**src/rtl/key_note_recorder_pkg.sv**
```systemverilog
// -----------------------------------------------------------------------------
// key_note_recorder_pkg
// Shared note vocabulary for the key recorder, doremi and led8 blocks:
// note codes, the recorder FSM state encoding, the count width and the
// key-to-note priority encoder.
// -----------------------------------------------------------------------------
package key_note_recorder_pkg;

    // Note codes as seen by the piezo/led8 path
    localparam logic [3:0] NOTE_DO      = 4'd1;
    localparam logic [3:0] NOTE_RE      = 4'd2;
    localparam logic [3:0] NOTE_MI      = 4'd3;
    localparam logic [3:0] NOTE_FA      = 4'd4;
    localparam logic [3:0] NOTE_SOL     = 4'd5;
    localparam logic [3:0] NOTE_LA      = 4'd6;
    localparam logic [3:0] NOTE_SI      = 4'd7;
    localparam logic [3:0] NOTE_HIGH_DO = 4'd8;
    localparam logic [3:0] NOTE_REST    = 4'd14;

    // Width of the stored-note counter and of the pointers (0..DEPTH)
    localparam int COUNT_W = 6;

    // Recorder FSM state encoding
    typedef enum logic [1:0] {
        ST_IDLE = 2'd0,
        ST_REC  = 2'd1,
        ST_PLAY = 2'd2
    } rec_state_t;

    // Lowest pressed key wins: bit i gives code i+1; no key gives the rest code.
    // Scanning from the top bit down lets lower bits overwrite higher ones.
    function automatic logic [3:0] encode_key(input logic [7:0] keys,
                                              input logic [3:0] rest_code);
        logic [3:0] code;
        code = rest_code;
        for (int i = 7; i >= 0; i--) begin
            code = keys[i] ? 4'(i + 1) : code;
        end
        return code;
    endfunction

endpackage

```
**src/rtl/key_sync_encoder.sv**
```systemverilog
// -----------------------------------------------------------------------------
// key_sync_encoder
// Brings the raw push-button vector into the CLK domain through a 2-flop
// synchronizer and priority-encodes the synchronized value into a note code.
//
// Ports:
//   CLK     in   system clock
//   RESETN  in   asynchronous active-low reset
//   key     in   raw push buttons, bit i high = key i pressed
//   code    out  note code of the lowest pressed key (1..8), REST if none
// -----------------------------------------------------------------------------
module key_sync_encoder
    import key_note_recorder_pkg::*;
#(
    parameter logic [3:0] REST = 4'd14
) (
    input  logic       CLK,
    input  logic       RESETN,
    input  logic [7:0] key,
    output logic [3:0] code
);

    logic [7:0] key_meta_r;
    logic [7:0] key_sync_r;

    // Two-stage synchronizer; key_sync_r lags the pins by two clocks
    always_ff @(posedge CLK or negedge RESETN) begin
        if (!RESETN) begin
            key_meta_r <= 8'h00;
            key_sync_r <= 8'h00;
        end else begin
            key_meta_r <= key;
            key_sync_r <= key_meta_r;
        end
    end

    // Priority encoding of the synchronized keys
    always_comb begin
        code = encode_key(key_sync_r, REST);
    end

endmodule

```
**src/rtl/key_note_recorder.sv**
```systemverilog
// -----------------------------------------------------------------------------
// key_note_recorder
// Records the note played on the push buttons at every tempo tick into a
// DEPTH-slot memory and plays the sequence back one note per tick.
//
// Ports:
//   CLK       in   system clock, all state changes on its rising edge
//   RESETN    in   asynchronous active-low reset
//   tick      in   one-clock note-step strobe from the tempo counter
//   key       in   raw push buttons (synchronized internally)
//   rec       in   level request, rising edge starts recording
//   play      in   level request, rising edge starts playback
//   stop      in   level request, rising edge aborts recording/playback
//   note_out  out  registered note code to the piezo/led8 path
//   busy      out  high while recording or playing
//   full      out  high when the memory holds DEPTH notes
//   count     out  number of notes stored, 0..DEPTH
// -----------------------------------------------------------------------------
module key_note_recorder
    import key_note_recorder_pkg::*;
#(
    parameter int         DEPTH = 32,
    parameter logic [3:0] REST  = 4'd14
) (
    input  logic                CLK,
    input  logic                RESETN,
    input  logic                tick,
    input  logic [7:0]          key,
    input  logic                rec,
    input  logic                play,
    input  logic                stop,
    output logic [3:0]          note_out,
    output logic                busy,
    output logic                full,
    output logic [COUNT_W-1:0]  count
);

    localparam int                 AW      = (DEPTH > 1) ? $clog2(DEPTH) : 1;
    localparam logic [COUNT_W-1:0] DEPTH_C = COUNT_W'(DEPTH);
    localparam logic [COUNT_W-1:0] ZERO_C  = {COUNT_W{1'b0}};
    localparam logic [COUNT_W-1:0] ONE_C   = {{(COUNT_W-1){1'b0}}, 1'b1};

    rec_state_t          state_r, state_nx;
    logic [COUNT_W-1:0]  count_r, count_nx;
    logic [COUNT_W-1:0]  wr_ptr_r, wr_ptr_nx;
    logic [COUNT_W-1:0]  rd_ptr_r, rd_ptr_nx;
    logic [3:0]          note_r, note_nx;
    logic                busy_r;
    logic                full_r;
    logic                mem_we_s;
    logic [3:0]          mem_rd_s;
    logic [3:0]          code_s;
    logic [3:0]          mem_r [DEPTH];

    logic                rec_prev_r, play_prev_r, stop_prev_r;
    logic                rec_edge_s, play_edge_s, stop_edge_s;

    key_sync_encoder #(
        .REST (REST)
    ) u_key_sync_encoder (
        .CLK    (CLK),
        .RESETN (RESETN),
        .key    (key),
        .code   (code_s)
    );

    // Previous levels of the request inputs for rising-edge detection
    always_ff @(posedge CLK or negedge RESETN) begin
        if (!RESETN) begin
            rec_prev_r  <= 1'b0;
            play_prev_r <= 1'b0;
            stop_prev_r <= 1'b0;
        end else begin
            rec_prev_r  <= rec;
            play_prev_r <= play;
            stop_prev_r <= stop;
        end
    end

    // One-cycle rising-edge strobes
    always_comb begin
        rec_edge_s  = rec  & ~rec_prev_r;
        play_edge_s = play & ~play_prev_r;
        stop_edge_s = stop & ~stop_prev_r;
    end

    // Memory read port; only used while rd_ptr_r < count_r
    always_comb begin
        mem_rd_s = mem_r[rd_ptr_r[AW-1:0]];
    end

    // Next-state, pointer, counter and note computation
    always_comb begin
        state_nx  = state_r;
        count_nx  = count_r;
        wr_ptr_nx = wr_ptr_r;
        rd_ptr_nx = rd_ptr_r;
        note_nx   = note_r;
        mem_we_s  = 1'b0;
        case (state_r)
            ST_IDLE: begin
                note_nx = REST;
                // rec has priority over a simultaneous play edge
                if (rec_edge_s) begin
                    count_nx  = ZERO_C;
                    wr_ptr_nx = ZERO_C;
                    state_nx  = ST_REC;
                end else if (play_edge_s && (count_r != ZERO_C)) begin
                    rd_ptr_nx = ZERO_C;
                    state_nx  = ST_PLAY;
                end else begin
                    state_nx  = ST_IDLE;
                end
            end
            ST_REC: begin
                note_nx = REST;
                // stop beats a coincident tick: nothing is written
                if (stop_edge_s) begin
                    state_nx = ST_IDLE;
                end else if (tick) begin
                    mem_we_s  = 1'b1;
                    wr_ptr_nx = wr_ptr_r + ONE_C;
                    count_nx  = count_r + ONE_C;
                    // the write that fills the memory ends recording at once
                    if ((count_r + ONE_C) == DEPTH_C) begin
                        state_nx = ST_IDLE;
                    end else begin
                        state_nx = ST_REC;
                    end
                end else begin
                    state_nx = ST_REC;
                end
            end
            ST_PLAY: begin
                if (stop_edge_s) begin
                    note_nx  = REST;
                    state_nx = ST_IDLE;
                end else if (tick) begin
                    if (rd_ptr_r == count_r) begin
                        note_nx  = REST;
                        state_nx = ST_IDLE;
                    end else begin
                        note_nx   = mem_rd_s;
                        rd_ptr_nx = rd_ptr_r + ONE_C;
                    end
                end else begin
                    state_nx = ST_PLAY;
                end
            end
            default: begin
                note_nx  = REST;
                state_nx = ST_IDLE;
            end
        endcase
    end

    // FSM state register
    always_ff @(posedge CLK or negedge RESETN) begin
        if (!RESETN) begin
            state_r <= ST_IDLE;
        end else begin
            state_r <= state_nx;
        end
    end

    // Datapath registers and registered status outputs
    always_ff @(posedge CLK or negedge RESETN) begin
        if (!RESETN) begin
            count_r  <= ZERO_C;
            wr_ptr_r <= ZERO_C;
            rd_ptr_r <= ZERO_C;
            note_r   <= REST;
            busy_r   <= 1'b0;
            full_r   <= 1'b0;
        end else begin
            count_r  <= count_nx;
            wr_ptr_r <= wr_ptr_nx;
            rd_ptr_r <= rd_ptr_nx;
            note_r   <= note_nx;
            busy_r   <= (state_nx != ST_IDLE);
            full_r   <= (count_nx == DEPTH_C);
        end
    end

    // Note memory; deliberately not reset so recordings survive aborts
    always_ff @(posedge CLK) begin
        if (mem_we_s) begin
            mem_r[wr_ptr_r[AW-1:0]] <= code_s;
        end
    end

    assign note_out = note_r;
    assign busy     = busy_r;
    assign full     = full_r;
    assign count    = count_r;

endmodule

```
**config.mk**
```make
export PLATFORM = asap7
export DESIGN_NAME = key_note_recorder
export DESIGN_NICKNAME = d
export VERILOG_FILES = /design/src/rtl/key_note_recorder_pkg.sv /design/src/rtl/key_sync_encoder.sv /design/src/rtl/key_note_recorder.sv
export SDC_FILE = /design/constraint.sdc
export NUM_CORES = 1
export LEC_CHECK = 0
export BUFFER_PORTS_ARGS = -buffer_cell BUFx2_ASAP7_75t_R
export CAP_MARGIN = 20
export CORE_ASPECT_RATIO = 0.5
export CORE_MARGIN = 1.2
export CORE_UTILIZATION = 35
export CORNER = TC
export CTS_CLUSTER_SIZE = 30
export DETAILED_ROUTE_END_ITERATION = 8
export PLACE_DENSITY = 0.6
export SKIP_CTS_REPAIR_TIMING = 1
export SYNTH_ARGS = -nofsm -noshare
export SYNTH_HDL_FRONTEND = slang
export SYNTH_SLANG_ARGS = --single-unit
```
**constraint.sdc**
```tcl
# times in ps, capacitances in fF
create_clock -name CLK -period 430 [get_ports CLK]
set_clock_uncertainty 15 [all_clocks]
set_input_delay 129 -clock CLK [delete_from_list [all_inputs] [get_ports CLK]]
set_output_delay 129 -clock CLK [all_outputs]
set_load 1 [all_outputs]
```
==> results of run 1 <==
==> metal layers <==
layer / vias up / share of wire, % / track usage [%]
M5: 0 / 1.8 / 1.411
M1: 3097 / - / -
M4: 48 / 6.9 / 1.604
M3: 367 / 48 / 13.08
M2: 4603 / 43 / 16.51
M7: - / 0 / 0
M6: 0 / 0 / 0
==> metrics by stage <==
stage          area (um^2)  setup slack (ps)  power [mW]  hold slack (ps)
2_1_floorplan        122.7             62.09       1.126            31.63
5_1_grt              131.7             58.73       1.740            31.44
4_1_cts              131.7             69.99       1.696            31.80
3_3_place_gp         124.6             27.62       1.178            31.70
6_report             131.7             53.97       1.692            31.66
3_5_place_dp         124.6             24.20       1.180            32.18
==> how the worst min path moves through the flow <==
stage | startpoint | endpoint | slack (ps)
after global routing | key[4] | u_key_sync_encoder.key_meta_r[4]$_DFF_PN0_ | 31
final | u_key_sync_encoder.key_meta_r[3]$_DFF_PN0_ | u_key_sync_encoder.key_sync_r[3]$_DFF_PN0_ | 32
after detailed placement | u_key_sync_encoder.key_meta_r[1]$_DFF_PN0_ | u_key_sync_encoder.key_sync_r[1]$_DFF_PN0_ | 32
after global placement | u_key_sync_encoder.key_meta_r[5]$_DFF_PN0_ | u_key_sync_encoder.key_sync_r[5]$_DFF_PN0_ | 32
after CTS | u_key_sync_encoder.key_meta_r[1]$_DFF_PN0_ | u_key_sync_encoder.key_sync_r[1]$_DFF_PN0_ | 32
after floorplan | u_key_sync_encoder.key_meta_r[0]$_DFF_PN0_ | u_key_sync_encoder.key_sync_r[0]$_DFF_PN0_ | 32
==> cells in the final DEF, fill, tap and decap left out, types with 4 or more instances in the layout <==
| master | n |
|---|---|
| INVx1 | 80 |
| OA211x2 | 43 |
| NOR2x1 | 39 |
| AO32x1 | 4 |
| XNOR2x2 | 4 |
| BUFx16f | 16 |
| AND3x1 | 49 |
| DFFASRHQNx1 | 44 |
| BUFx6f | 4 |
| AO22x1 | 8 |
| AO21x1 | 105 |
| OAI21x1 | 15 |
| NAND2x1 | 132 |
| TIEHIx1 | 44 |
| XNOR2x1 | 4 |
| OR3x1 | 24 |
| OR2x2 | 8 |
| INVx4 | 4 |
| BUFx2 | 25 |
| AND2x4 | 5 |
| BUFx3 | 11 |
| OR4x1 | 9 |
| INVx3 | 4 |
| AND4x1 | 5 |
| OA21x2 | 78 |
| DFFHQNx1 | 128 |
| AOI21x1 | 7 |
| AND2x2 | 40 |
| NAND2x2 | 6 |
==> power breakdown <==
group | leakage, nW | total [mW] | internal, mW | switching (mW)
Combinational | 75.7 | 0.556 | 0.271 | 0.285
Clock | 10.7 | 0.521 | 0.310 | 0.211
Sequential | 35.0 | 0.615 | 0.556 | 0.0596
Total | 121 | 1.69 | 1.14 | 0.556
==> layout make-up <==
class / count / area [um^2]
fillers: 1590 / 207.8
multi-input cells: 598 / 58.09
flip-flops and latches: 172 / 54.00
clock buffers: 21 / 6.065
inverters: 83 / 3.689
well taps: 121 / 3.528
repair buffers: 40 / 3.368
tie cells: 44 / 1.925
clock inverters: 11 / 1.006
==> kinds of logic (layout without fill, tap and decap cells) <==
logic type / after synthesis / count (layout) / share of synthesized area (%)
and+or+nand+nor: 322 / 322 / 24.16
DFF: 172 / 172 / 44.69
AOI/OAI and AO/OA: 267 / 267 / 22.66
other: 1 / 44 / 0.03619
xor gates and xnor gates: 9 / 9 / 1.243
buffers and inverters: 140 / 155 / 7.214
==> flip-flops by register name (all words and copies together), names as in the netlist, 2 cells and up <==
register,count
count,6
mem_r,128
note_out,4
rd_ptr_r,6
state_r,2
u_key_sync_encoder.key_meta_r,8
u_key_sync_encoder.key_sync_r,8
wr_ptr_r,5
==> summary.md, run 1 <==
| Metric | Value |
|---|---|
| Non-filler cells, final | `around 1100` |
| Status | `complete, no violations` |
| P&R area growth vs syn | `8.951%` |
| GRT Total Usage | `6.710%` |
| Grt ovf | `0` |
| Share of flip-flops with an asynchronous set or reset after synthesis | `between 20% and 30%` |
| Count leader, synth | `NAND2x1` |
| Die Span X | `between 20 and 30 um` |
| Full die area | `445.7 um^2` |
| Worst Path Buf+Inv | `1` |
| CP endpoint | `note_out[2]$_DFFE_PN1P_` |
| Worst R2R Path Depth | `7` |
| TritonCTS clock tree | `done` |
| Layout Utilization | `38.79%` |
| M3 WL post-DR | `between 1 and 1.5 mm` |
| Initial Utilization | `between 30% and 40%` |
| Yosys top cell by area | `DFFHQNx1` |
| M2 wire length | `about 1.1 mm` |
| Top cells by area, synth | `DFFHQNx1 (31%), DFFASRHQNx1 (14%), NAND2x1 (9.6%), AO21x1 (7.6%), OA21x2 (6.6%)` |
| Hold path depth | `1` |
| Crit path DAT | `~420 ps` |
| First-pass GRT wire length | `about 3.8 mm` |
| Crit path launch | `rd_ptr_r[0]$_DFFE_PN0P_` |
| Dpl cells | `1058` |
| CTS Buffer Depth | `2` |
| Max Clk Rate | `between 2000 and 3000 MHz` |
| CP cell instances | `BUFx6f, AND2x2, AO21x1, AO22x1, OAI21x1, AO21x1, OA211x2` |
| Fin crit period | `between 300 and 400 ps` |
| I/O pins | `26` |
| Post-synthesis area per instance | `0.1327 um^2` |
| FF-to-FF Start | `rd_ptr_r[0]$_DFFE_PN0P_` |
| Core area | `between 300 and 400 um^2` |
| Iteration-0 DRC Markers | `slightly below 200` |
| Min-delay worst type | `reg2reg` |
| R2R setup slack | `54 ps` |
| Element type at the critical path end | `flop` |
| Clk Latency, worst-skew pair | `just under 80 ps` |
| Post-Route WL | `between 2 and 2.5 mm` |
| Worst-Margin Slew | `around 170 ps` |
| Final setup fails | `0` |
| Vias in the first global route | `7271` |
| Setup TNS | `0 ps` |
| HPWL after detailed placement | `around 1.6 mm` |
| Rel. slew slack | `roughly 48%` |
| Critical-path top delay cell | `DFFASRHQNx1` |
| Worst-path clk slew | `about 15 ps` |
| Port Buf Inserts | `25` |
| FP Rows | `48` |
| Startpoint types | `flop` |
| M4 WL post-DR | `171 um` |
| Total CTS buffers | `17` |
| R2R Path End | `note_out[2]$_DFFE_PN1P_` |
| Critical-path maximum fanout | `76` |
| FF+latch count, synth | `about 170` |
| Pwr Density | `about 13000 nW/um^2` |
| Root Driver | `BUFx8` |
| Die H | `15.54 um` |
| Vias per cell | `7.445` |
| Routed len/inst | `around 2.3 um` |
| Post-Synthesis Cells | `approximately 910` |
| Unrepaired setup endpoints after global routing | `false` |
| Max_cap viols | `0` |
| Mapped cell area | `around 120 um^2` |
| RePlAce Congestion | `approximately 0.57` |
| Period utilization | `87.45%` |
| CTS sink count | `172` |
| Post-route DRC | `0` |
| Max H-tree Level | `4` |
| Ys flop type | `DFFHQNx1` |
| Via count | `8115` |
| Share of cells above drive strength 1 | `27.24%` |
| Synth cell types | `36` |
| Critical Path RT | `475 ps` |
| Worst IR Drop VDD | `slightly below 0.006 V` |
| LEAKAGE | `approximately 120 nW` |
| Critical Path Max Stage Delay | `around 80 ps` |
| Sequential-to-total area share from yosys stat | `~45%` |
| Ys Warns | `1` |
| Drt first pass iters | `4` |
| Synth top cells by count | `NAND2x1 (132), DFFHQNx1 (128), AO21x1 (105), INVx1 (80), OA21x2 (78)` |
| Cell family with most CP delay | `compound AO/OA/AOI/OAI gates` |
| Layout net count | `a little under 1000` |
| Post-route ant nets | `0` |
| Slew Viols, Final | `0` |
| CP Class | `reg2reg` |
| Number of cells on the critical path | `7` |
| Final Hold Violating Endpoints | `0` |
| # diodes | `0` |
| Largest net degree at the start of global routing | `slightly below 80` |
| Cell mode on critical path | `AO21x1` |
| Synth top area share | `30.88%` |
Power figures use the tool's default switching activity.
==> inputs of run 2 (changes only) <==
--- a/config.mk
+++ b/config.mk
@@ -14,6 +14,7 @@
 export CTS_CLUSTER_SIZE = 30
 export DETAILED_ROUTE_END_ITERATION = 8
 export PLACE_DENSITY = 0.6
+export REMOVE_ABC_BUFFERS = 1
 export SKIP_CTS_REPAIR_TIMING = 1
 export SYNTH_ARGS = -nofsm -noshare
 export SYNTH_HDL_FRONTEND = slang
==> run 2 against run 1 <==
Against the previous run:
- largest power group unchanged
- count of clock-buffer cells in the layout rose by 5
- cell count increased by 0.37%
- sequential share of layout area is 0.54 points lower
- global-route usage is 0.12 points higher
- critical endpoint unchanged
==> summary.md, run 2 (synthesized netlist as in run 1, its figures left out) <==
| Metric | Value |
|---|---|
| Status | `complete, no violations` |
| HPWL after detailed placement | `approximately 1.7 mm` |
| Full die area | `roughly 450 um^2` |
| Setup TNS | `0 ps` |
| Finished Cell Area | `~130 um^2` |
| FP Rows | `48` |
| Fillers | `~1600` |
| Max H-tree Level | `4` |
| Worst R2R Path Depth | `6` |
| LEAKAGE | `123.7 nW` |
| Unrepaired setup endpoints after global routing | `false` |
| Hold EP | `u_key_sync_encoder.key_sync_r[0]$_DFF_PN0_` |
| Rel. slew slack | `a little under half` |
| Layout net count | `slightly below 1000` |
| Final setup fails | `0` |
| Routed len/inst | `~2.3 um` |
| Port Buf Inserts | `25` |
| Crit path DAT | `around 430 ps` |
| Clk Latency, worst-skew pair | `80 ps` |
| Pwr Total | `approximately 1.8 mW` |
| Worst-path clk slew | `roughly 15 ps` |
| FF-to-FF Start | `rd_ptr_r[0]$_DFFE_PN0P_` |
| Hold path depth | `1` |
| Final setup margin | `around 55 ps` |
| Core area | `approximately 340 um^2` |
| Power share of the combinational group | `31.7%` |
| Largest net degree at the start of global routing | `74` |
| Max_cap viols | `0` |
| Slew Viols, Final | `0` |
| Dpl cells | `approximately 1100` |
| Post-route DRC | `0` |
| P&R area growth vs syn | `10.41%` |
| Post-route ant nets | `0` |
| Vias in the first global route | `approximately 7300` |
| Critical Path Max Stage Delay | `81 ps` |
| Largest register FFs | `about 130` |
| Grt ovf | `0` |
| Flop pwr share | `between 30% and 40%` |
| Startpoint types | `flop` |
| Pwr Density | `13270 nW/um^2` |
| Initial Utilization | `a little over a third` |
| Min-delay src | `u_key_sync_encoder.key_meta_r[0]$_DFF_PN0_` |
| Internal power | `about 1.2 mW` |
| Commonest non-fill, non-tap cell in the layout | `NAND2x1` |
| R2R Path End | `note_out[2]$_DFFE_PN1P_` |
| Placed cell area | `approximately 120 um^2` |
| Root Driver | `BUFx8` |
| Critical-path maximum fanout | `73` |
| WHS | `approximately 27 ps` |
| Critical-path top delay cell | `DFFASRHQNx1` |
| Die Span X | `28.68 um` |
| CP Class | `reg2reg` |
| Clock group share of total power | `between 30% and 40%` |
| CTS Buffer Depth | `2` |
| Critical Path RT | `484 ps` |
| Worst-Margin Slew | `~170 ps` |
| First-pass GRT wire length | `~4 mm` |
| Final Hold Violating Endpoints | `0` |
| Share of cells above drive strength 1 | `27.54%` |
| R2R setup slack | `55 ps` |
| GRT Total Usage | `6.834%` |
| Via count | `8096` |
| Non-filler cells, final | `between 1000 and 1500` |
| Worst IR Drop VDD | `between 0.004 and 0.005 V` |
| Most frequent cells in the layout | `NAND2x1 (132), DFFHQNx1 (128), AO21x1 (105)` |
| Total CTS buffers | `17` |
| Period utilization | `a little under 90%` |
| CTS sink count | `roughly 170` |
| RePlAce Congestion | `0.5640` |
| Sw power | `around 0.56 mW` |
| Dpl ws | `approximately 16 ps` |
| Die H | `15.54 um` |
| Post-Route WL | `2.513 mm` |
| Switch share | `about a third` |
| TritonCTS clock tree | `done` |
| Max Clk Rate | `about 2700 MHz` |
| # diodes | `0` |
| Fin crit period | `around 370 ps` |
| Min-delay worst type | `reg2reg` |
| CP cell instances | `BUFx10, OA21x2, AO32x1, OR4x1, AO21x1, OA211x2` |
| I/O pins | `26` |
| Vias per cell | `7.400` |
| Element type at the critical path end | `flop` |
| Layout Utilization | `around two fifths` |
| Iteration-0 DRC Markers | `204` |
| Drt first pass iters | `4` |
==> run 2: changes by cell type in the layout (fill, tap and decap cells not counted), sizes merged <==
cell     previous run  this run
BUF                61        70
INV                94        87
CKINVDC             0         2
==> run 2: power by group through the flow <==
stage / registers, mW / logic, mW / clock network (mW)
floorplan: 0.670 / 0.410 / 0
global placement: 0.632 / 0.555 / 0
finish: 0.620 / 0.561 / 0.589
detailed placement: 0.632 / 0.558 / 0
CTS: 0.621 / 0.560 / 0.593
global route: 0.624 / 0.585 / 0.608
==> run 2: critical path, delay by kind of cell, from the launching register on <==
family,cells,cell delay (ps)
AO/OA/AOI/OAI,4,138
buffers and inverters,1,44
flip-flops,1,81
AND/OR/NAND/NOR,1,43
==> run 2: area by class of cell <==
class | count | area, um^2 | area share (%)
tie | 44 | 1.925 | 1.442
timing repair buffer | 44 | 3.660 | 2.743
multi-input combinational | 598 | 58.09 | 43.53
tap | 121 | 3.528 | 2.644
clock inverter | 6 | 1.035 | 0.7758
clock buffer | 26 | 7.509 | 5.627
sequential | 172 | 54.00 | 40.47
inverter | 83 | 3.689 | 2.764
==> run 2: how the worst max path moves through the flow <==
stage,startpoint,end,slack (ps),depth (start not counted)
6_report,rd_ptr_r[0]$_DFFE_PN0P_,note_out[2]$_DFFE_PN1P_,55,6
5_1_grt,rd_ptr_r[0]$_DFFE_PN0P_,note_out[1]$_DFFE_PN1P_,51,6
4_1_cts,count[0]$_DFF_PN0_,count[0],65,2
3_5_place_dp,stop,mem_r[9][2]$_DFFE_PP_,16,9
3_3_place_gp,stop,mem_r[9][3]$_DFFE_PP_,19,9
2_1_floorplan,rd_ptr_r[0]$_DFFE_PN0P_,note_out[2]$_DFFE_PN1P_,-266,6
==> run 2: layer usage <==
layer	part of all wire (%)	vias to the layer above	routed length (um)	track usage, %
M1	-	3104	-	-
M2	44	4533	1110	17.40
M3	46	413	1163	12.82
M4	7.4	46	187	1.604
M5	2.1	0	52	1.475
M6	0	0	0	0
M7	0	-	0	0
==> inputs of run 3 (changes only) <==
--- a/config.mk
+++ b/config.mk
@@ -13,7 +13,7 @@
 export CORNER = TC
 export CTS_CLUSTER_SIZE = 30
 export DETAILED_ROUTE_END_ITERATION = 8
-export PLACE_DENSITY = 0.6
+export PLACE_DENSITY = 0.53
 export REMOVE_ABC_BUFFERS = 1
 export SKIP_CTS_REPAIR_TIMING = 1
 export SYNTH_ARGS = -nofsm -noshare
==> run 3 against run 2 <==
Against the previous run:
- routed wire length up 2.8%
- setup slack better by 15 ps
- first-iteration DRC count shrank 34%
- cell count shrank 0.27%
==> summary.md, run 3 (synthesized netlist as in run 1, its figures left out) <==
| Metric | Value |
|---|---|
| Port Buf Inserts | `25` |
| Unrepaired setup endpoints after global routing | `false` |
| Non-filler cells, final | `about 1100` |
| I/O pins | `26` |
| LEAKAGE | `122.1 nW` |
| Post-Route WL | `between 2 and 3 mm` |
| Max H-tree Level | `4` |
| Worst IR Drop VDD | `roughly 0.004 V` |
| Vias in the first global route | `about 7300` |
| Slew Viols, Final | `0` |
| Drt first pass iters | `4` |
| Commonest non-fill, non-tap cell in the layout | `NAND2x1` |
| Crit path launch | `rd_ptr_r[0]$_DFFE_PN0P_` |
| Final Hold Violating Endpoints | `0` |
| Dpl cells | `1059` |
| Routed len/inst | `between 2 and 2.5 um` |
| Hold EP | `u_key_sync_encoder.key_sync_r[0]$_DFF_PN0_` |
| CTS Buffer Depth | `2` |
| First-pass GRT wire length | `4.027 mm` |
| Critical Path RT | `around 470 ps` |
| Global-route track usage on M3 | `13.18%` |
| Min-delay src | `u_key_sync_encoder.key_meta_r[0]$_DFF_PN0_` |
| Min-delay worst type | `reg2reg` |
| Rel. slew slack | `between 40% and 50%` |
| Final setup fails | `0` |
| Worst R2R Path Depth | `7` |
| M4 Use GR | `1.681%` |
| Pwr Density | `between 10000 and 15000 nW/um^2` |
| Fillers | `approximately 1700` |
| Placed cell area | `between 100 and 150 um^2` |
| Most frequent cells in the layout | `NAND2x1 (132), DFFHQNx1 (128), AO21x1 (105)` |
| Reg area | `about 54 um^2` |
| Gr busiest metal | `M2` |
| P&R area growth vs syn | `9.265%` |
| Die H | `15.54 um` |
| M3 WL post-DR | `1.165 mm` |
| Vias per cell | `around 7.4` |
| HPWL after detailed placement | `about 1.7 mm` |
| Share of cells above drive strength 1 | `between 20 and 30%` |
| Initial Utilization | `35.61%` |
| Max Clk Rate | `around 2800 MHz` |
| M2 wire length | `about 1.2 mm` |
| CP Class | `reg2reg` |
| Layout net count | `971` |
| Largest register FFs | `128` |
| M4 WL post-DR | `about 170 um` |
| Total CTS buffers | `17` |
| Worst-Margin Slew | `169.7 ps` |
| Via count | `between 8000 and 9000` |
| Finished Cell Area | `132.1 um^2` |
| Layout Utilization | `38.90%` |
| Largest net degree at the start of global routing | `93` |
| R2R setup slack | `around 70 ps` |
| Fin crit period | `approximately 360 ps` |
| Period utilization | `~84%` |
| Max_cap viols | `0` |
| Core area | `between 300 and 400 um^2` |
| FF-to-FF Start | `rd_ptr_r[0]$_DFFE_PN0P_` |
| Worst-path clk slew | `about 14 ps` |
| TritonCTS clock tree | `done` |
| Root Driver | `BUFx8` |
| RePlAce Congestion | `between 0.5 and 0.6` |
| Element type at the critical path end | `flop` |
| M2 Use GR | `18.49%` |
| Multi-input gate area | `around 58 um^2` |
| Crit path DAT | `~400 ps` |
| Full die area | `445.7 um^2` |
| Hold path depth | `1` |
| Die Span X | `roughly 29 um` |
| # diodes | `0` |
| Startpoint types | `flop` |
| Post-route DRC | `0` |
| Grt ovf | `0` |
| Status | `complete, no violations` |
| FP Rows | `between 40 and 50` |
| CTS sink count | `about 170` |
| Clk Latency, worst-skew pair | `between 70 and 80 ps` |
| GRT Total Usage | `a little over 7%` |
| Critical-path maximum fanout | `between 90 and 100` |
| Iteration-0 DRC Markers | `134` |
| WHS | `26.22 ps` |
| Post-route ant nets | `0` |
| Setup TNS | `0 ps` |
| R2R Path End | `note_out[1]$_DFFE_PN1P_` |
-- run 3: final cells by class --
class / count / area share (%)
Clock inverter: 4 / 0.2208
Sequential cell: 172 / 40.90
Timing Repair Buffer: 41 / 2.661
Multi-Input combinational cell: 598 / 43.99
Tap cell: 121 / 2.672
Inverter: 83 / 2.793
Tie cell: 44 / 1.457
Clock buffer: 28 / 5.311
-- run 3: report_power, final --
group | internal (mW) | switching, mW | leakage, nW
combinational | 0.271 | 0.281 | 76.0
sequential | 0.556 | 0.0619 | 35.0
clock | 0.341 | 0.196 | 11.1
-- run 3: worst max-delay path by stage --
| stage | endpoint | slack [ps] | depth (start not counted) |
|---|---|---|---|
| floorplan | note_out[2]$_DFFE_PN1P_ | -266 | 6 |
| global placement | mem_r[6][3]$_DFFE_PP_ | 19 | 8 |
| detailed placement | mem_r[14][0]$_DFFE_PP_ | 17 | 8 |
| CTS | count[0] | 66 | 2 |
| global route | count[0] | 60 | 2 |
| finish | note_out[1]$_DFFE_PN1P_ | 70 | 7 |
-- run 3: critical path, stage by stage (launching register included) --
cell         delay [ps]
DFFASRHQNx1          72
BUFx10               47
AND2x2               47
AO21x1               23
AO22x1               30
OAI21x1              14
AO21x1               24
OA211x2              28
-- run 3: metrics by stage --
stage | worst slack, ps | total power, mW
6_report | 69.76 | 1.706
5_1_grt | 60.42 | 1.760
4_1_cts | 65.98 | 1.715
3_5_place_dp | 17.12 | 1.182
3_3_place_gp | 19.37 | 1.183
2_1_floorplan | -266.2 | 1.080
-- run 3: per-layer routing --
metal / vias up / share of wire, %
M4: 50 / 6.5
M2: 4558 / 47
M3: 323 / 45
M6: 0 / 0
M7: - / 0
M5: 0 / 1.8
M1: 3100 / -
